--- src/rtl/mem_lsu.sv ---
// rtl/mem_lsu.sv - memory-access stage: loads/stores over a single-outstanding req/ack bus
//
// Sits between the ex_mem and mem_wb pipeline registers. Non-memory ops pass
// straight through to the mem_wb inputs. Loads and stores hold the pipeline
// with stallreq until the bus acknowledges. A four-state FSM controls this:
// IDLE, BUSY, DONE and DRAIN.
//
// Optional feature macro: MEM_ALIGN_CHECK_EN
//   defined   : a misaligned halfword/word access raises excp_misalign and issues no bus access
//   undefined : excp_misalign is tied low and the low address bits are ignored (forced alignment)
//
// Ports
//   clk, rst        clock, synchronous active-high reset
//   flush           pipeline flush from control
//   ex_wd/ex_wreg   destination register and write enable from ex_mem
//   ex_wdata        ALU result from ex_mem
//   ex_memop        memory op code (0 none, 1 LB, 2 LBU, 3 LH, 4 LHU, 5 LW, 8 SB, 9 SH, 10 SW)
//   ex_addr         effective address
//   ex_sdata        store data
//   mem_wd/mem_wreg/mem_wdata  to mem_wb
//   stallreq        holds pipeline stages 0..3
//   bus_req/bus_we/bus_addr/bus_sel/bus_wdata  registered bus request
//   bus_ack/bus_rdata  bus completion; rdata valid with ack
//   excp_misalign   misaligned access flag

module mem_lsu #(
  parameter int ADDR_W = 32,
  parameter int DATA_W = 32
) (
  input  logic              clk,
  input  logic              rst,
  input  logic              flush,
  input  logic [4:0]        ex_wd,
  input  logic              ex_wreg,
  input  logic [DATA_W-1:0] ex_wdata,
  input  logic [3:0]        ex_memop,
  input  logic [ADDR_W-1:0] ex_addr,
  input  logic [DATA_W-1:0] ex_sdata,
  output logic [4:0]        mem_wd,
  output logic              mem_wreg,
  output logic [DATA_W-1:0] mem_wdata,
  output logic              stallreq,
  output logic              bus_req,
  output logic              bus_we,
  output logic [ADDR_W-1:0] bus_addr,
  output logic [3:0]        bus_sel,
  output logic [DATA_W-1:0] bus_wdata,
  input  logic              bus_ack,
  input  logic [DATA_W-1:0] bus_rdata,
  output logic              excp_misalign
);

  localparam logic [1:0] S_IDLE  = 2'd0;
  localparam logic [1:0] S_BUSY  = 2'd1;
  localparam logic [1:0] S_DONE  = 2'd2;
  localparam logic [1:0] S_DRAIN = 2'd3;

  localparam logic [1:0] SZ_BYTE = 2'd0;
  localparam logic [1:0] SZ_HALF = 2'd1;
  localparam logic [1:0] SZ_WORD = 2'd2;

  logic [1:0]        r_state;
  logic              r_bus_req;
  logic              r_bus_we;
  logic [ADDR_W-1:0] r_bus_addr;
  logic [3:0]        r_bus_sel;
  logic [DATA_W-1:0] r_bus_wdata;
  logic [DATA_W-1:0] r_ldata;
  logic [3:0]        r_op;
  logic [1:0]        r_off;

  logic              w_is_load;
  logic              w_is_store;
  logic              w_is_mem;
  logic              w_misalign;
  logic              w_issue;
  logic [1:0]        w_size;
  logic [3:0]        w_sel;
  logic [DATA_W-1:0] w_wdata;
  logic [7:0]        w_lbyte;
  logic [15:0]       w_lhalf;
  logic [DATA_W-1:0] w_ext;

  // ---------------------------------------------------------------------------
  // Decode of the op presented by ex_mem
  // ---------------------------------------------------------------------------
  always_comb begin
    w_is_load  = 1'b0;
    w_is_store = 1'b0;
    w_size     = SZ_BYTE;
    case (ex_memop)
      4'd1, 4'd2: begin w_is_load  = 1'b1; w_size = SZ_BYTE; end
      4'd3, 4'd4: begin w_is_load  = 1'b1; w_size = SZ_HALF; end
      4'd5:       begin w_is_load  = 1'b1; w_size = SZ_WORD; end
      4'd8:       begin w_is_store = 1'b1; w_size = SZ_BYTE; end
      4'd9:       begin w_is_store = 1'b1; w_size = SZ_HALF; end
      4'd10:      begin w_is_store = 1'b1; w_size = SZ_WORD; end
      default:    begin w_is_load  = 1'b0; w_is_store = 1'b0; end
    endcase
  end

  assign w_is_mem = w_is_load | w_is_store;

`ifdef MEM_ALIGN_CHECK_EN
  assign w_misalign = w_is_mem &
                      (((w_size == SZ_HALF) & ex_addr[0]) |
                       ((w_size == SZ_WORD) & (ex_addr[1:0] != 2'b00)));
`else
  assign w_misalign = 1'b0;
`endif

  assign w_issue = w_is_mem & ~w_misalign;

  // Big-endian lanes: byte offset 0 is the most significant lane.
  // Halfword and word decode look only at the bits that matter, which gives
  // forced alignment when the check is compiled out.
  always_comb begin
    w_sel   = 4'b0000;
    w_wdata = '0;
    case (w_size)
      SZ_BYTE: begin
        w_sel   = 4'b1000 >> ex_addr[1:0];
        w_wdata = {4{ex_sdata[7:0]}};
      end
      SZ_HALF: begin
        w_sel   = ex_addr[1] ? 4'b0011 : 4'b1100;
        w_wdata = {2{ex_sdata[15:0]}};
      end
      default: begin
        w_sel   = 4'b1111;
        w_wdata = ex_sdata;
      end
    endcase
    if (!w_is_store) w_wdata = '0;
  end

  // ---------------------------------------------------------------------------
  // FSM and registered bus interface
  // ---------------------------------------------------------------------------
  always_ff @(posedge clk) begin
    if (rst) begin
      r_state     <= S_IDLE;
      r_bus_req   <= 1'b0;
      r_bus_we    <= 1'b0;
      r_bus_addr  <= '0;
      r_bus_sel   <= 4'b0000;
      r_bus_wdata <= '0;
      r_ldata     <= '0;
      r_op        <= 4'd0;
      r_off       <= 2'b00;
    end else begin
      case (r_state)
        S_IDLE: begin
          if (w_issue) begin
            r_bus_req   <= 1'b1;
            r_bus_we    <= w_is_store;
            r_bus_addr  <= {ex_addr[ADDR_W-1:2], 2'b00};
            r_bus_sel   <= w_sel;
            r_bus_wdata <= w_wdata;
            r_op        <= ex_memop;
            r_off       <= ex_addr[1:0];
            r_state     <= S_BUSY;
          end
        end
        S_BUSY: begin
          if (bus_ack) begin
            r_bus_req <= 1'b0;
            // A flush coinciding with ack drops the data and returns directly.
            if (flush) begin
              r_state <= S_IDLE;
            end else begin
              r_ldata <= bus_rdata;
              r_state <= S_DONE;
            end
          end else if (flush) begin
            // The request cannot be withdrawn; wait for ack in DRAIN.
            r_state <= S_DRAIN;
          end
        end
        S_DONE: begin
          // The pipeline advances on this edge, so the op is not re-issued.
          r_state <= S_IDLE;
        end
        S_DRAIN: begin
          if (bus_ack) begin
            r_bus_req <= 1'b0;
            r_state   <= S_IDLE;
          end
        end
        default: begin
          r_state <= S_IDLE;
        end
      endcase
    end
  end

  // ---------------------------------------------------------------------------
  // Load data extraction and extension
  // ---------------------------------------------------------------------------
  always_comb begin
    case (r_off)
      2'b00:   w_lbyte = r_ldata[31:24];
      2'b01:   w_lbyte = r_ldata[23:16];
      2'b10:   w_lbyte = r_ldata[15:8];
      default: w_lbyte = r_ldata[7:0];
    endcase
    w_lhalf = r_off[1] ? r_ldata[15:0] : r_ldata[31:16];
  end

  always_comb begin
    case (r_op)
      4'd1:    w_ext = {{24{w_lbyte[7]}}, w_lbyte};
      4'd2:    w_ext = {24'd0, w_lbyte};
      4'd3:    w_ext = {{16{w_lhalf[15]}}, w_lhalf};
      4'd4:    w_ext = {16'd0, w_lhalf};
      default: w_ext = r_ldata;
    endcase
  end

  // ---------------------------------------------------------------------------
  // Pipeline-facing outputs
  // ---------------------------------------------------------------------------
  always_comb begin
    mem_wd        = ex_wd;
    mem_wreg      = ex_wreg;
    mem_wdata     = ex_wdata;
    stallreq      = 1'b0;
    excp_misalign = 1'b0;
    if (rst) begin
      mem_wd    = 5'd0;
      mem_wreg  = 1'b0;
      mem_wdata = '0;
    end else begin
      case (r_state)
        S_IDLE: begin
          if (w_misalign) begin
            mem_wreg      = 1'b0;
            excp_misalign = 1'b1;
          end else if (w_is_mem) begin
            mem_wreg = 1'b0;
            stallreq = 1'b1;
          end
        end
        S_DONE: begin
          if (r_bus_we) begin
            mem_wreg = 1'b0;
          end else begin
            mem_wdata = w_ext;
          end
        end
        default: begin
          mem_wreg = 1'b0;
          stallreq = 1'b1;
        end
      endcase
    end
  end

  assign bus_req   = r_bus_req;
  assign bus_we    = r_bus_we;
  assign bus_addr  = r_bus_addr;
  assign bus_sel   = r_bus_sel;
  assign bus_wdata = r_bus_wdata;

endmodule

--- config.mk ---
export PLATFORM = asap7
export DESIGN_NAME = mem_lsu
export DESIGN_NICKNAME = d
export VERILOG_FILES = /design/src/rtl/mem_lsu.sv
export SDC_FILE = /design/constraint.sdc
export NUM_CORES = 1
export LEC_CHECK = 0
export BUFFER_PORTS_ARGS = -buffer_cell BUFx4_ASAP7_75t_R
export CAP_MARGIN = 20
export CORE_ASPECT_RATIO = 1.1
export CORE_UTILIZATION = 53
export CORNER = WC
export DETAILED_ROUTE_END_ITERATION = 12
export GPL_ROUTABILITY_DRIVEN = 0
export HOLD_SLACK_MARGIN = 8.0
export PLACE_DENSITY = 0.88
export SYNTH_ARGS = -nofsm -noshare
export SYNTH_HDL_FRONTEND = slang
export SYNTH_SLANG_ARGS = --single-unit
--- constraint.sdc ---
# times in ps, capacitances in fF
create_clock -name clk -period 649 [get_ports clk]
set_input_delay 97.35 -clock clk [delete_from_list [all_inputs] [get_ports clk]]
set_output_delay 97.35 -clock clk [all_outputs]
set_load 2 [all_outputs]
### Yosys cells after proc, flatten, opt, wreduce, memory -nomap -nowiden

Cells that the tools add are included.

* eq/ne operators: 22
* reduce and logical (&&, ||, !) cells: 13
* shift operators: 1
* bitwise logic cells: 2
* mux-type cells: 30

Operators with widths (number)
* two-way mux 32 bit: 4
* one-hot mux 32 bit (4 select lines): 1
* one-hot mux 32 bit (2 select lines): 1
* one-hot mux 8 bit (3 select lines): 1
* equality test 4 x 2 -> 1 bit (second input constant): 4
* two-way mux 16 bit: 1
* equality test 4 x 3 -> 1 bit (second input constant): 3
* equality test 4 bit (second input constant): 3
* two-way mux 2 bit: 5
* two-way mux 1 bit: 9
* AND reduction 3 bit: 3
* equality test 4 x 1 -> 1 bit (second input constant): 2
* one-hot mux 2 bit (4 select lines): 1
* one-hot mux 4 bit (2 select lines): 1
* equality test 2 x 1 -> 1 bit (second input constant): 3
* equality test 2 bit (second input constant): 3
* logical NOT 2 bit: 3
* one-hot mux 1 bit (2 select lines): 3
* OR reduction 3 bit: 2
* two-way mux 5 bit: 1
* OR reduction 5 bit: 1
* two-way mux 4 bit: 1
* inequality test 2 bit (second input constant): 2
* one-hot mux 2 bit (2 select lines): 1
* 8 further kinds: 9

* word-level logic and storage cells: 77
* output and inout bits: 110
* flip-flop bits (word level): 108
* input port bits: 142

### Logic depth before layout (Yosys ltp)

Gate-level depths: netlist (run 1).

* depth in word-level cells: 7
* depth in mapped cells: 9
* depth with buffers taken out: 5

### Least setup slack after synthesis (run 1)

OpenSTA, ideal clock, no wires.

* path type: register to output
* start point: register r_off[1]
* end point: output port mem_wdata[21]
* path buffers: 1
* cell stages (with the launch flop): 7
* arrival time: 427.8 ps
* setup slack: 123.8 ps
* required time: 551.6 ps
* cells stage by stage: DFFHQNx1 INVx1 OA211x2 OR3x1 AOI21x1 BUFx3 AOI221x1

* word-level cells in the longest chain between the ends: 6
* elaborated cells between the ends (all ways): 9
* those cells by class: 2 x eq/ne; 6 x mux; 1 x reduce/logical

Ends and longest elaborated chain
* start: declaration: line 70 `logic [1:0] r_off;`
* start signal: assignment: line 161 `r_off <= ex_addr[1:0];`
* equality test 2 bit, or another cell as far along: line 201 `case (r_off)`
* one-hot mux 8 bit (3 select lines): line 201
* one-hot mux 32 bit (4 select lines) (*): line 211 `case (r_op)`
* two-way mux 32 bit (*): line 245 `if (r_bus_we) begin`
* two-way mux 32 bit (*): line 234 `case (r_state)`
* two-way mux 32 bit (*): line 229 `if (rst) begin`
* end: declaration: line 41 `output logic [DATA_W-1:0] mem_wdata,`

Every way passes the cells marked *; elsewhere a longest branch is shown, timed or not.

### Worst setup path after layout (run 1)

* start point: register r_state[0]
* end point: output port mem_wdata[1]

* word-level cells in the longest chain between the ends: 3

Ends and longest elaborated chain
* start: declaration: line 62 `logic [1:0] r_state;`
* start signal: assignment: line 142 `r_state <= S_IDLE;`
* start signal: assignment: line 162 `r_state <= S_BUSY;`
* start signal: assignment: line 170 `r_state <= S_IDLE;`
* equality test 2 bit: line 234
* two-way mux 32 bit: line 234
* two-way mux 32 bit: line 229

Every way passes these cells.

==> run_results.csv, run 1 <==
group,metric,value,unit
status,status,"finished, final reports clean",
hold_path,min_to,"bus_we$_SDFFE_PP0P_",
floorplanning,core,180.4,sq um
placement,placement.cell_area,115.1,sq um
logic_synthesis,ys_ff_latch,108,
sta,fmax,1603,MHz
floorplanning,start_util,53.98,%
floorplanning,row_count,52,
sta,rsz0062_at_grt,"no",
power,power_per_cell_area,3610,nW/um^2
logic_synthesis,ys_seq_area_share,32.33,%
setup_path,reg2regPathDepth,4,
setup_path,crit_fanout,8,
route,ant_nets,0,
route,drt_wl_total,2341,um
finish,n_fill_cell,926,
power,p_switching,126.1,uW
clock_tree,cts_htree_levels,3,
logic_synthesis,yosysTopAreaCell,"DFFHQNx1",
global_routing,track_usage,11.46,%
sta,slew_violations,0,
clock_tree,cts_hold_buf,0,
setup_path,worst_path_most_repeated_cell,"OR3x1",
clock_tree,clock_latency,98,ps
sta,min_period,623.9,ps
clock_tree,clk_pin_slew_worst_paths,50,ps
logic_synthesis,synthTopCellsByArea,"DFFHQNx1, BUFx2, OA211x2, AOI221x1, AO21x1",
finish,final_cell_area,118.0,sq um
global_routing,grt_pass1_wl,3613,um
route,first_iter_violations,203,
route,wl_m3,1099,um
hold_path,hold_path_depth,2,
global_routing,overflow,0,
sta,slew_headroom,28.83,%
finish,multi_input_area,48.81,sq um
setup_path,start_kind,"flop",
logic_synthesis,netlist_area,97.41,sq um
sta,min_period_over_period,96.13,%
sta,worst_pin_slew,227.8,ps
route,num_vias,7653,
placement,numPortBuffers,248,
sta,finalClockSkew,7.379,ps
logic_synthesis,syn_area_per_cell,0.1200,sq um
logic_synthesis,synth_cell_types,30,
finish,register_area,31.49,sq um
global_routing,grt_pass1_vias,7091,
route,wl_m4,261,um
clock_tree,numCtsBuffers,9,
clock_tree,root_buffer,"BUFx4",
route,drt-pass1-iter-count,4,
finish,diodes,0,
sta,setup_violations,0,
power,p_leak,1.602,uW
power,sw_frac_of_total,29.59,%
finish,final_core_util,65.39,%
hold_path,hold_path.class,"in2reg",
logic_synthesis,netlist_instances,812,
sta,hold_viol,0,
clock_tree,clkSinkCount,108,
floorplanning,die_area,242.1,sq um
setup_path,worstSetupEndpointType,"primary output",
power,comb_power_share,32.6,%
floorplanning,ios,252,
placement,post-place-ws,75.99,ps
setup_path,max_stage_delay,122,ps
logic_synthesis,yosys_warnings,1,
setup_path,r2r_slack,188,ps
route,drc,0,
finish,drive_gt1_share,47.13,%
sta,fin_setup_tns,0,ps
global_routing,grt_start_max_net_pins,65,
floorplanning,die_w,14.93,um
power,intPower,298.3,uW
placement,dpl.hpwl,1784,um
run,maxCapViolCount,0,
power,p_clk_share,25.6,%
setup_path,r2r_start,"r_state[0]$_SDFFE_PP0P_",
setup_path,slowest_stage,"DFFHQNx1",
sta,fin_ws,25.13,ps
hold_path,min-delay-start,"rst",
logic_synthesis,synthDominantCellAreaShare,32.33,%
finish,finalNetCount,1079,
route,wl_m2,827,um
sta,holdWs,39.78,ps
setup_path,required,552,ps
power,seqPwrFrac,41.9,%
route,route.detailed.wl_per_inst,2.238,um
setup_path,reg2reg_to,"bus_wdata[9]$_SDFFE_PP0P_",
setup_path,path_class,"reg2out",
setup_path,crit_chain,"INVx1 > OR3x1 > OR3x1 > AO221x1 > AND3x1 > BUFx4",
clock_tree,cts_tree,"done",
setup_path,arrival,527,ps
power,peakVddDrop,1.551,mV
clock_tree,clockBufferDepth,2,
floorplanning,die_h,16.22,um
finish,syn2layout_area_growth,21.13,%
route,viasPerCell,7.316,
## synth_stat cells
library cell and number:
AND2x2 27, AND3x1 33, AND3x2 1, AND4x1 4
AO211x2 1, AO21x1 72, AO221x1 7, AO32x1 16
AOI211x1 1, AOI21x1 19, AOI221x1 37, AOI22x1 8
BUFx2 116, BUFx3 31, BUFx4f 1, BUFx6f 6
DFFHQNx1 108, INVx1 112, NAND2x1 48, NAND2x2 2
NOR2x1 5, OA211x2 72, OA21x2 15, OA22x2 16
OAI21x1 14, OR2x2 23, OR3x1 8, OR4x1 5
TIELOx1 1, XNOR2x2 3
## layout make-up
type	count	share of cell area (%)
Sequential cell	108	26.69
Timing Repair Buffer	266	22.81
Clock buffer	13	1.792
Clock inverter	3	0.4695
Inverter	112	4.189
Tap cell	104	2.570
Tie cell	3	0.1112
Multi-Input combinational cell	437	41.37
## layout by cell type, fill, tap and decap left out, drive strengths merged, types with 3 or more instances in the layout
master and instances:
OAI21 14, BUF 279, INV 114, OR3 8
AO32 16, AND3 34, OA21 15, OA211 72
AOI22 8, DFFHQN 108, AO221 7, OR4 5
OR2 23, AOI221 37, AO21 72, OA22 16
AND4 4, AOI21 19, TIELO 3, AND2 27
NAND2 50, NOR2 5, XNOR2 3
## flip-flops by register name, indices dropped and copies added (netlist names)
signal	flops
bus_wdata	32
r_op	4
bus_we	1
bus_req	1
r_off	2
r_ldata	32
bus_sel	4
r_state	2
bus_addr	30
## power by group through the flow
stage | sequential, uW | clock, uW | combinational [uW]
2_1_floorplan | 184 | 0 | 104
3_3_place_gp | 185 | 0 | 137
3_5_place_dp | 185 | 0 | 137
4_1_cts | 179 | 110 | 138
5_1_grt | 179 | 115 | 145
6_report | 178 | 109 | 139
## timing repair
| item | CTS | global route |
|---|---|---|
| gates resized for setup | 2 | 4 |
| setup buffers | 1 | 1 |
| setup endpoints to repair | 17 | 32 |
## stage by stage
step | total power (uW) | cells
after floorplan | 287.7 | 814
after global placement | 321.8 | 1028
after detailed placement | 322.7 | 1028
after CTS | 426.4 | 1045
after global routing | 438.5 | 1046
final | 426.0 | 1046
## critical path, delay by kind of cell, from the launching register on
| kind | cells | cell delay, ps |
|---|---|---|
| compound gates | 1 | 56 |
| buf+inv | 2 | 76 |
| flops | 1 | 122 |
| simple gates | 3 | 172 |
## metal layers
metal / vias to the layer above / track usage (%) / share of wire, %
M1: 2975 / - / -
M2: 3989 / 24.80 / 35
M3: 553 / 22.44 / 47
M4: 136 / 4.072 / 11
M5: 0 / 4.809 / 6.5
M6: 0 / 0 / 0
M7: - / 0 / 0
## cells by family after synthesis
logic type | Yosys count | share of synthesized area, %
AO/OA/AOI/OAI | 278 | 35.34
buffers and inverters | 266 | 17.51
AND/OR/NAND/NOR | 156 | 14.28
flip-flops | 108 | 32.33
XOR/XNOR | 3 | 0.4939
other | 1 | 0.04490
## how the worst max path moves through the flow
stage / startpoint / endpoint / slack (ps)
final: r_state[0]$_SDFFE_PP0P_ / mem_wdata[1] / 25
after CTS: r_op[1]$_SDFFE_PP0P_ / mem_wdata[22] / 0.8
after global placement: r_off[1]$_SDFFE_PP0P_ / mem_wdata[31] / 91
after floorplan: r_off[1]$_SDFFE_PP0P_ / mem_wdata[21] / 124
after detailed placement: r_off[1]$_SDFFE_PP0P_ / mem_wdata[22] / 76
after global routing: r_state[0]$_SDFFE_PP0P_ / mem_wdata[2] / 1
No activity file was read; power rests on OpenSTA's default activity.
==> run 2, diff against run 1 <==
Settings changed: RECOVER_POWER from default to 25, SKIP_CTS_REPAIR_TIMING from default to 1.
==> run 2 against run 1 <==
Flip-flop and latch count did not move. Design area rose by 0.12%. Count of clock-buffer cells in the layout did not move. Sequential share of layout area barely moved. Critical path depth rose by 1. Utilization rose by 0.081 points. Critical endpoint is now mem_wdata[17].
==> run_results.csv, run 2 (synthesis results as in run 1) <==
group,metric,value,unit
floorplanning,core,180.4,sq um
setup_path,arrival,530,ps
floorplanning,start_util,53.98,%
route,route.detailed.wl_per_inst,2.240,um
sta,slew_headroom,29.01,%
floorplanning,die_h,16.22,um
floorplanning,die_area,242.1,sq um
global_routing,grt_start_max_net_pins,65,
finish,finalNetCount,1081,
route,drt_wl_total,2347,um
floorplanning,row_count,52,
run,maxCapViolCount,0,
sta,finalClockSkew,7.326,ps
hold_path,hold_path.class,"in2reg",
setup_path,required,552,ps
global_routing,grt_pass1_wl,3608,um
setup_path,crit_fanout,17,
finish,final_common_cell,"BUFx4",
placement,dpl.hpwl,1784,um
route,num_vias,7682,
global_routing,grt_pass1_vias,7082,
clock_tree,cts_tree,"done",
finish,diodes,0,
finish,syn2layout_area_growth,21.28,%
sta,min_period_over_period,96.62,%
floorplanning,ios,252,
floorplanning,die_w,14.93,um
clock_tree,clockBufferDepth,2,
sta,fin_setup_tns,0,ps
clock_tree,cts_htree_levels,3,
sta,min_period,627.1,ps
sta,rsz0062_at_grt,"no",
clock_tree,clkSinkCount,108,
finish,multi_input_area,48.81,sq um
route,first_iter_violations,210,
route,drt-pass1-iter-count,4,
sta,setup_violations,0,
clock_tree,clk_pin_slew_worst_paths,50,ps
setup_path,slowest_stage,"DFFHQNx1",
clock_tree,numCtsBuffers,9,
sta,holdWs,40.15,ps
route,viasPerCell,7.330,
finish,register_area,31.49,sq um
placement,post-place-ws,75.99,ps
route,drc,0,
power,power_per_cell_area,3607,nW/um^2
power,peakVddDrop,1.547,mV
setup_path,path_class,"reg2out",
finish,layout_common_cells,"BUFx4, INVx1, DFFHQNx1",
sta,hold_viol,0,
clock_tree,root_buffer,"BUFx4",
finish,n_fill_cell,928,
clock_tree,clock_latency,98,ps
finish,drive_gt1_share,47.25,%
sta,fmax,1595,MHz
setup_path,worstSetupEndpointType,"primary output",
setup_path,start_kind,"flop",
setup_path,crit_chain,"INVx2 > OA211x2 > OR3x1 > AOI21x1 > BUFx6f > AOI221x1 > BUFx4",
global_routing,track_usage,11.45,%
sta,slew_violations,0,
route,ant_nets,0,
placement,numPortBuffers,248,
global_routing,overflow,0,
sta,fin_ws,21.91,ps
status,status,"finished, final reports clean",
power,p_leak,1.605,uW
sta,worst_pin_slew,227.2,ps
setup_path,max_stage_delay,111,ps
-- run 2: cell count changes in the layout (fill, tap and decap cells not counted) --
| cell | delta |
|---|---|
| BUFx2 | +3 |
| BUFx3 | -1 |
| BUFx4 | -1 |
| BUFx4f | +1 |
-- run 2: per-stage QoR --
stage / total power (uW) / cell area (sq um) / util, % / instances
5_1_grt: 438.8 / 118.1 / 65.47 / 1048
3_3_place_gp: 321.8 / 115.1 / 63.77 / 1028
3_5_place_dp: 322.7 / 115.1 / 63.77 / 1028
2_1_floorplan: 287.7 / 97.50 / - / 814
6_report: 426.1 / 118.1 / 65.47 / 1048
4_1_cts: 426.1 / 117.7 / 65.25 / 1044
-- run 2: routing by layer --
| layer | vias up | track usage [%] | wire length (um) |
|---|---|---|---|
| M7 | - | 0 | 0 |
| M4 | 139 | 4.072 | 262 |
| M6 | 0 | 0 | 0 |
| M1 | 2979 | - | - |
| M3 | 561 | 22.41 | 1103 |
| M5 | 0 | 4.809 | 154 |
| M2 | 4003 | 24.77 | 826 |
-- run 2: area by class of cell --
cell class | instances | share of cell area, %
Clock buffer | 13 | 1.789
Multi-Input combinational cell | 437 | 41.32
Tap cell | 104 | 2.567
Tie cell | 3 | 0.1111
Inverter | 112 | 4.184
Clock inverter | 3 | 0.4690
Timing Repair Buffer | 268 | 22.91
Sequential cell | 108 | 26.66
-- run 2: worst max-delay path, delay by kind of cell, from the launching register on --
kind                   cells  cell delay (ps)
buffers and inverters      3              135
AOI/OAI and AO/OA          3              127
DFF                        1              111
and+or+nand+nor            1               51
-- run 2: path summary, 6_finish.rpt --
| path | start | end | slack [ps] | cells past startpoint |
|---|---|---|---|---|
| max | r_off[1]$_SDFFE_PP0P_ | mem_wdata[17] | 22 | 7 |
| min | rst | bus_we$_SDFFE_PP0P_ | 40 | 2 |
| max reg2reg | r_state[0]$_SDFFE_PP0P_ | bus_addr[6]$_SDFFE_PP0P_ | 188 | 4 |
| min reg2reg | bus_sel[2]$_SDFFE_PP0P_ | bus_sel[2]$_SDFFE_PP0P_ | 91 | 1 |
-- run 2: where the power goes --
part | internal, uW | switching (uW)
Clock | 54.0 | 54.7
Combinational | 73.3 | 64.4
Sequential | 171 | 6.92
Total | 298 | 126
==> run 3, diff against run 2 <==
Settings changed: CELL_PAD_IN_SITES_DETAIL_PLACEMENT from default to 2, CELL_PAD_IN_SITES_GLOBAL_PLACEMENT from default to 2, CORE_UTILIZATION 53 to 30, PLACE_DENSITY 0.88 to 0.84.
==> run 3 against run 2 <==
Critical path depth stayed put. Power is 2.3% lower. Die area is 66% higher. Sequential share of layout area is 0.40 points lower. Combinational power is 3% higher. Routed wire length is 24% higher. Flip-flop and latch count stayed put. Count of clock-buffer cells in the layout is 2 lower. Worst hold slack worse by 2.0 ps. Design area is 1.6% higher. Non-clock buffer count is 13 higher. Sequential power hardly changed.
==> run_results.csv, run 3 (synthesis results as in run 1) <==
group,metric,value,unit
clock_tree,clk_pin_slew_worst_paths,51,ps
sta,slew_violations,0,
sta,worst_pin_slew,225.2,ps
setup_path,crit_fanout,8,
sta,setup_violations,0,
placement,numPortBuffers,248,
finish,diodes,0,
hold_path,min_to,"bus_sel[0]$_SDFFE_PP0P_",
clock_tree,clockBufferDepth,2,
sta,holdWs,38.16,ps
clock_tree,cts_tree,"done",
floorplanning,row_count,69,
power,peakVddDrop,1.027,mV
sta,hold_viol,0,
clock_tree,numCtsBuffers,9,
setup_path,arrival,536,ps
finish,n_fill_cell,1915,
power,p_leak,1.624,uW
setup_path,crit_chain,"BUFx6f > OA211x2 > OR3x1 > AOI21x1 > BUFx6f > AOI221x1 > BUFx5",
finish,layout_common_cells,"BUFx4, INVx1, DFFHQNx1",
finish,final_common_cell,"BUFx4",
setup_path,slowest_stage,"DFFHQNx2",
setup_path,r2r_start,"r_state[0]$_SDFFE_PP0P_",
floorplanning,die_h,20.90,um
placement,dpl.hpwl,2215,um
setup_path,path_delay_family,"buffers and inverters",
finish,syn2layout_area_growth,23.20,%
route,viasPerCell,7.081,
setup_path,reg2regPathDepth,4,
route,drc,0,
setup_path,max_stage_delay,105,ps
route,num_vias,7754,
floorplanning,ios,252,
finish,drive_gt1_share,47.96,%
global_routing,track_usage,8.581,%
setup_path,worstSetupEndpointType,"primary output",
clock_tree,clock_latency,101,ps
clock_tree,cts_htree_levels,3,
hold_path,hold_path.class,"in2reg",
status,status,"finished, final reports clean",
floorplanning,die_w,19.18,um
global_routing,grt_pass1_vias,7675,
sta,slew_headroom,29.63,%
route,first_iter_violations,133,
global_routing,grt_pass1_wl,4302,um
clock_tree,clkSinkCount,108,
sta,finalClockSkew,6.437,ps
clock_tree,root_buffer,"BUFx4",
run,maxCapViolCount,0,
setup_path,required,552,ps
hold_path,min-delay-start,"ex_addr[1]",
floorplanning,die_area,400.8,sq um
finish,final_core_util,37.63,%
sta,fmax,1580,MHz
route,route.detailed.wl_per_inst,2.663,um
global_routing,overflow,0,
sta,min_period,633.1,ps
global_routing,grt_start_max_net_pins,56,
hold_path,hold_path_depth,3,
power,power_per_cell_area,3468,nW/um^2
setup_path,path_class,"reg2out",
finish,finalNetCount,1094,
sta,min_period_over_period,97.55,%
setup_path,worst_path_most_repeated_cell,"BUFx6f",
floorplanning,core,318.9,sq um
setup_path,critPathBufInv,3,
route,ant_nets,0,
setup_path,start_kind,"flop",
route,drt-pass1-iter-count,4,
setup_path,reg2reg_to,"bus_wdata[19]$_SDFFE_PP0P_",
route,drt_wl_total,2916,um
setup_path,r2r_slack,182,ps
floorplanning,start_util,30.54,%
==> run 3: worst max-delay path by stage <==
stage	from	endpoint	slack [ps]	cells after the start
6_report	r_off[1]$_SDFFE_PP0P_	mem_wdata[22]	16	7
5_1_grt	r_off[1]$_SDFFE_PP0P_	mem_wdata[22]	-8	7
4_1_cts	r_off[1]$_SDFFE_PP0P_	mem_wdata[19]	-77	8
2_1_floorplan	r_off[1]$_SDFFE_PP0P_	mem_wdata[21]	124	6
3_3_place_gp	r_off[1]$_SDFFE_PP0P_	mem_wdata[22]	66	8
3_5_place_dp	r_off[1]$_SDFFE_PP0P_	mem_wdata[19]	46	8
==> run 3: final cells by class <==
cell class	instances	area, sq um	area share (%)
clock buffer	11	1.429	1.191
clock inverter	5	0.6998	0.5832
inverter	112	4.928	4.106
multi-input combinational	437	48.81	40.68
sequential	108	31.51	26.25
tap	138	4.024	3.353
tie	3	0.1312	0.1093
timing repair buffer	281	28.47	23.73
==> run 3: where the power goes <==
part           total [uW]  switching [uW]  internal [uW]  leakage [uW]
logic                 143            67.0           74.7          1.30
registers             179            6.91            171         0.290
clock network        94.7            57.7           37.0        0.0340
total                 416             132            283          1.62
==> run 3: per-layer routing <==
| metal | vias to the layer above | wire length, um | GRT usage, % |
|---|---|---|---|
| M6 | 0 | 0 | 0 |
| M2 | 4197 | 1082 | 17.61 |
| M5 | 0 | 176 | 3.829 |
| M1 | 3005 | - | - |
| M7 | - | 0 | 0 |
| M4 | 140 | 291 | 3.831 |
| M3 | 412 | 1365 | 16.81 |
==> run 3: metrics by stage <==
step | area [sq um] | power [uW] | setup slack [ps] | instances | setup TNS, ps
2_1_floorplan | 97.50 | 287.7 | 123.8 | 814 | 0
3_3_place_gp | 116.2 | 324.5 | 66.27 | 1064 | 0
3_5_place_dp | 116.2 | 325.7 | 46.13 | 1064 | 0
5_1_grt | 120.0 | 431.7 | -8.062 | 1095 | -21.70
6_report | 120.0 | 416.2 | 15.89 | 1095 | 0
4_1_cts | 118.3 | 415.9 | -77.32 | 1080 | -1342
==> run 3: worst register-to-register path, stage delays in order (launching register included) <==
cell      delay [ps]
DFFHQNx1         110
AND2x2           101
AND2x2            89
AND3x2            90
AO32x1            58
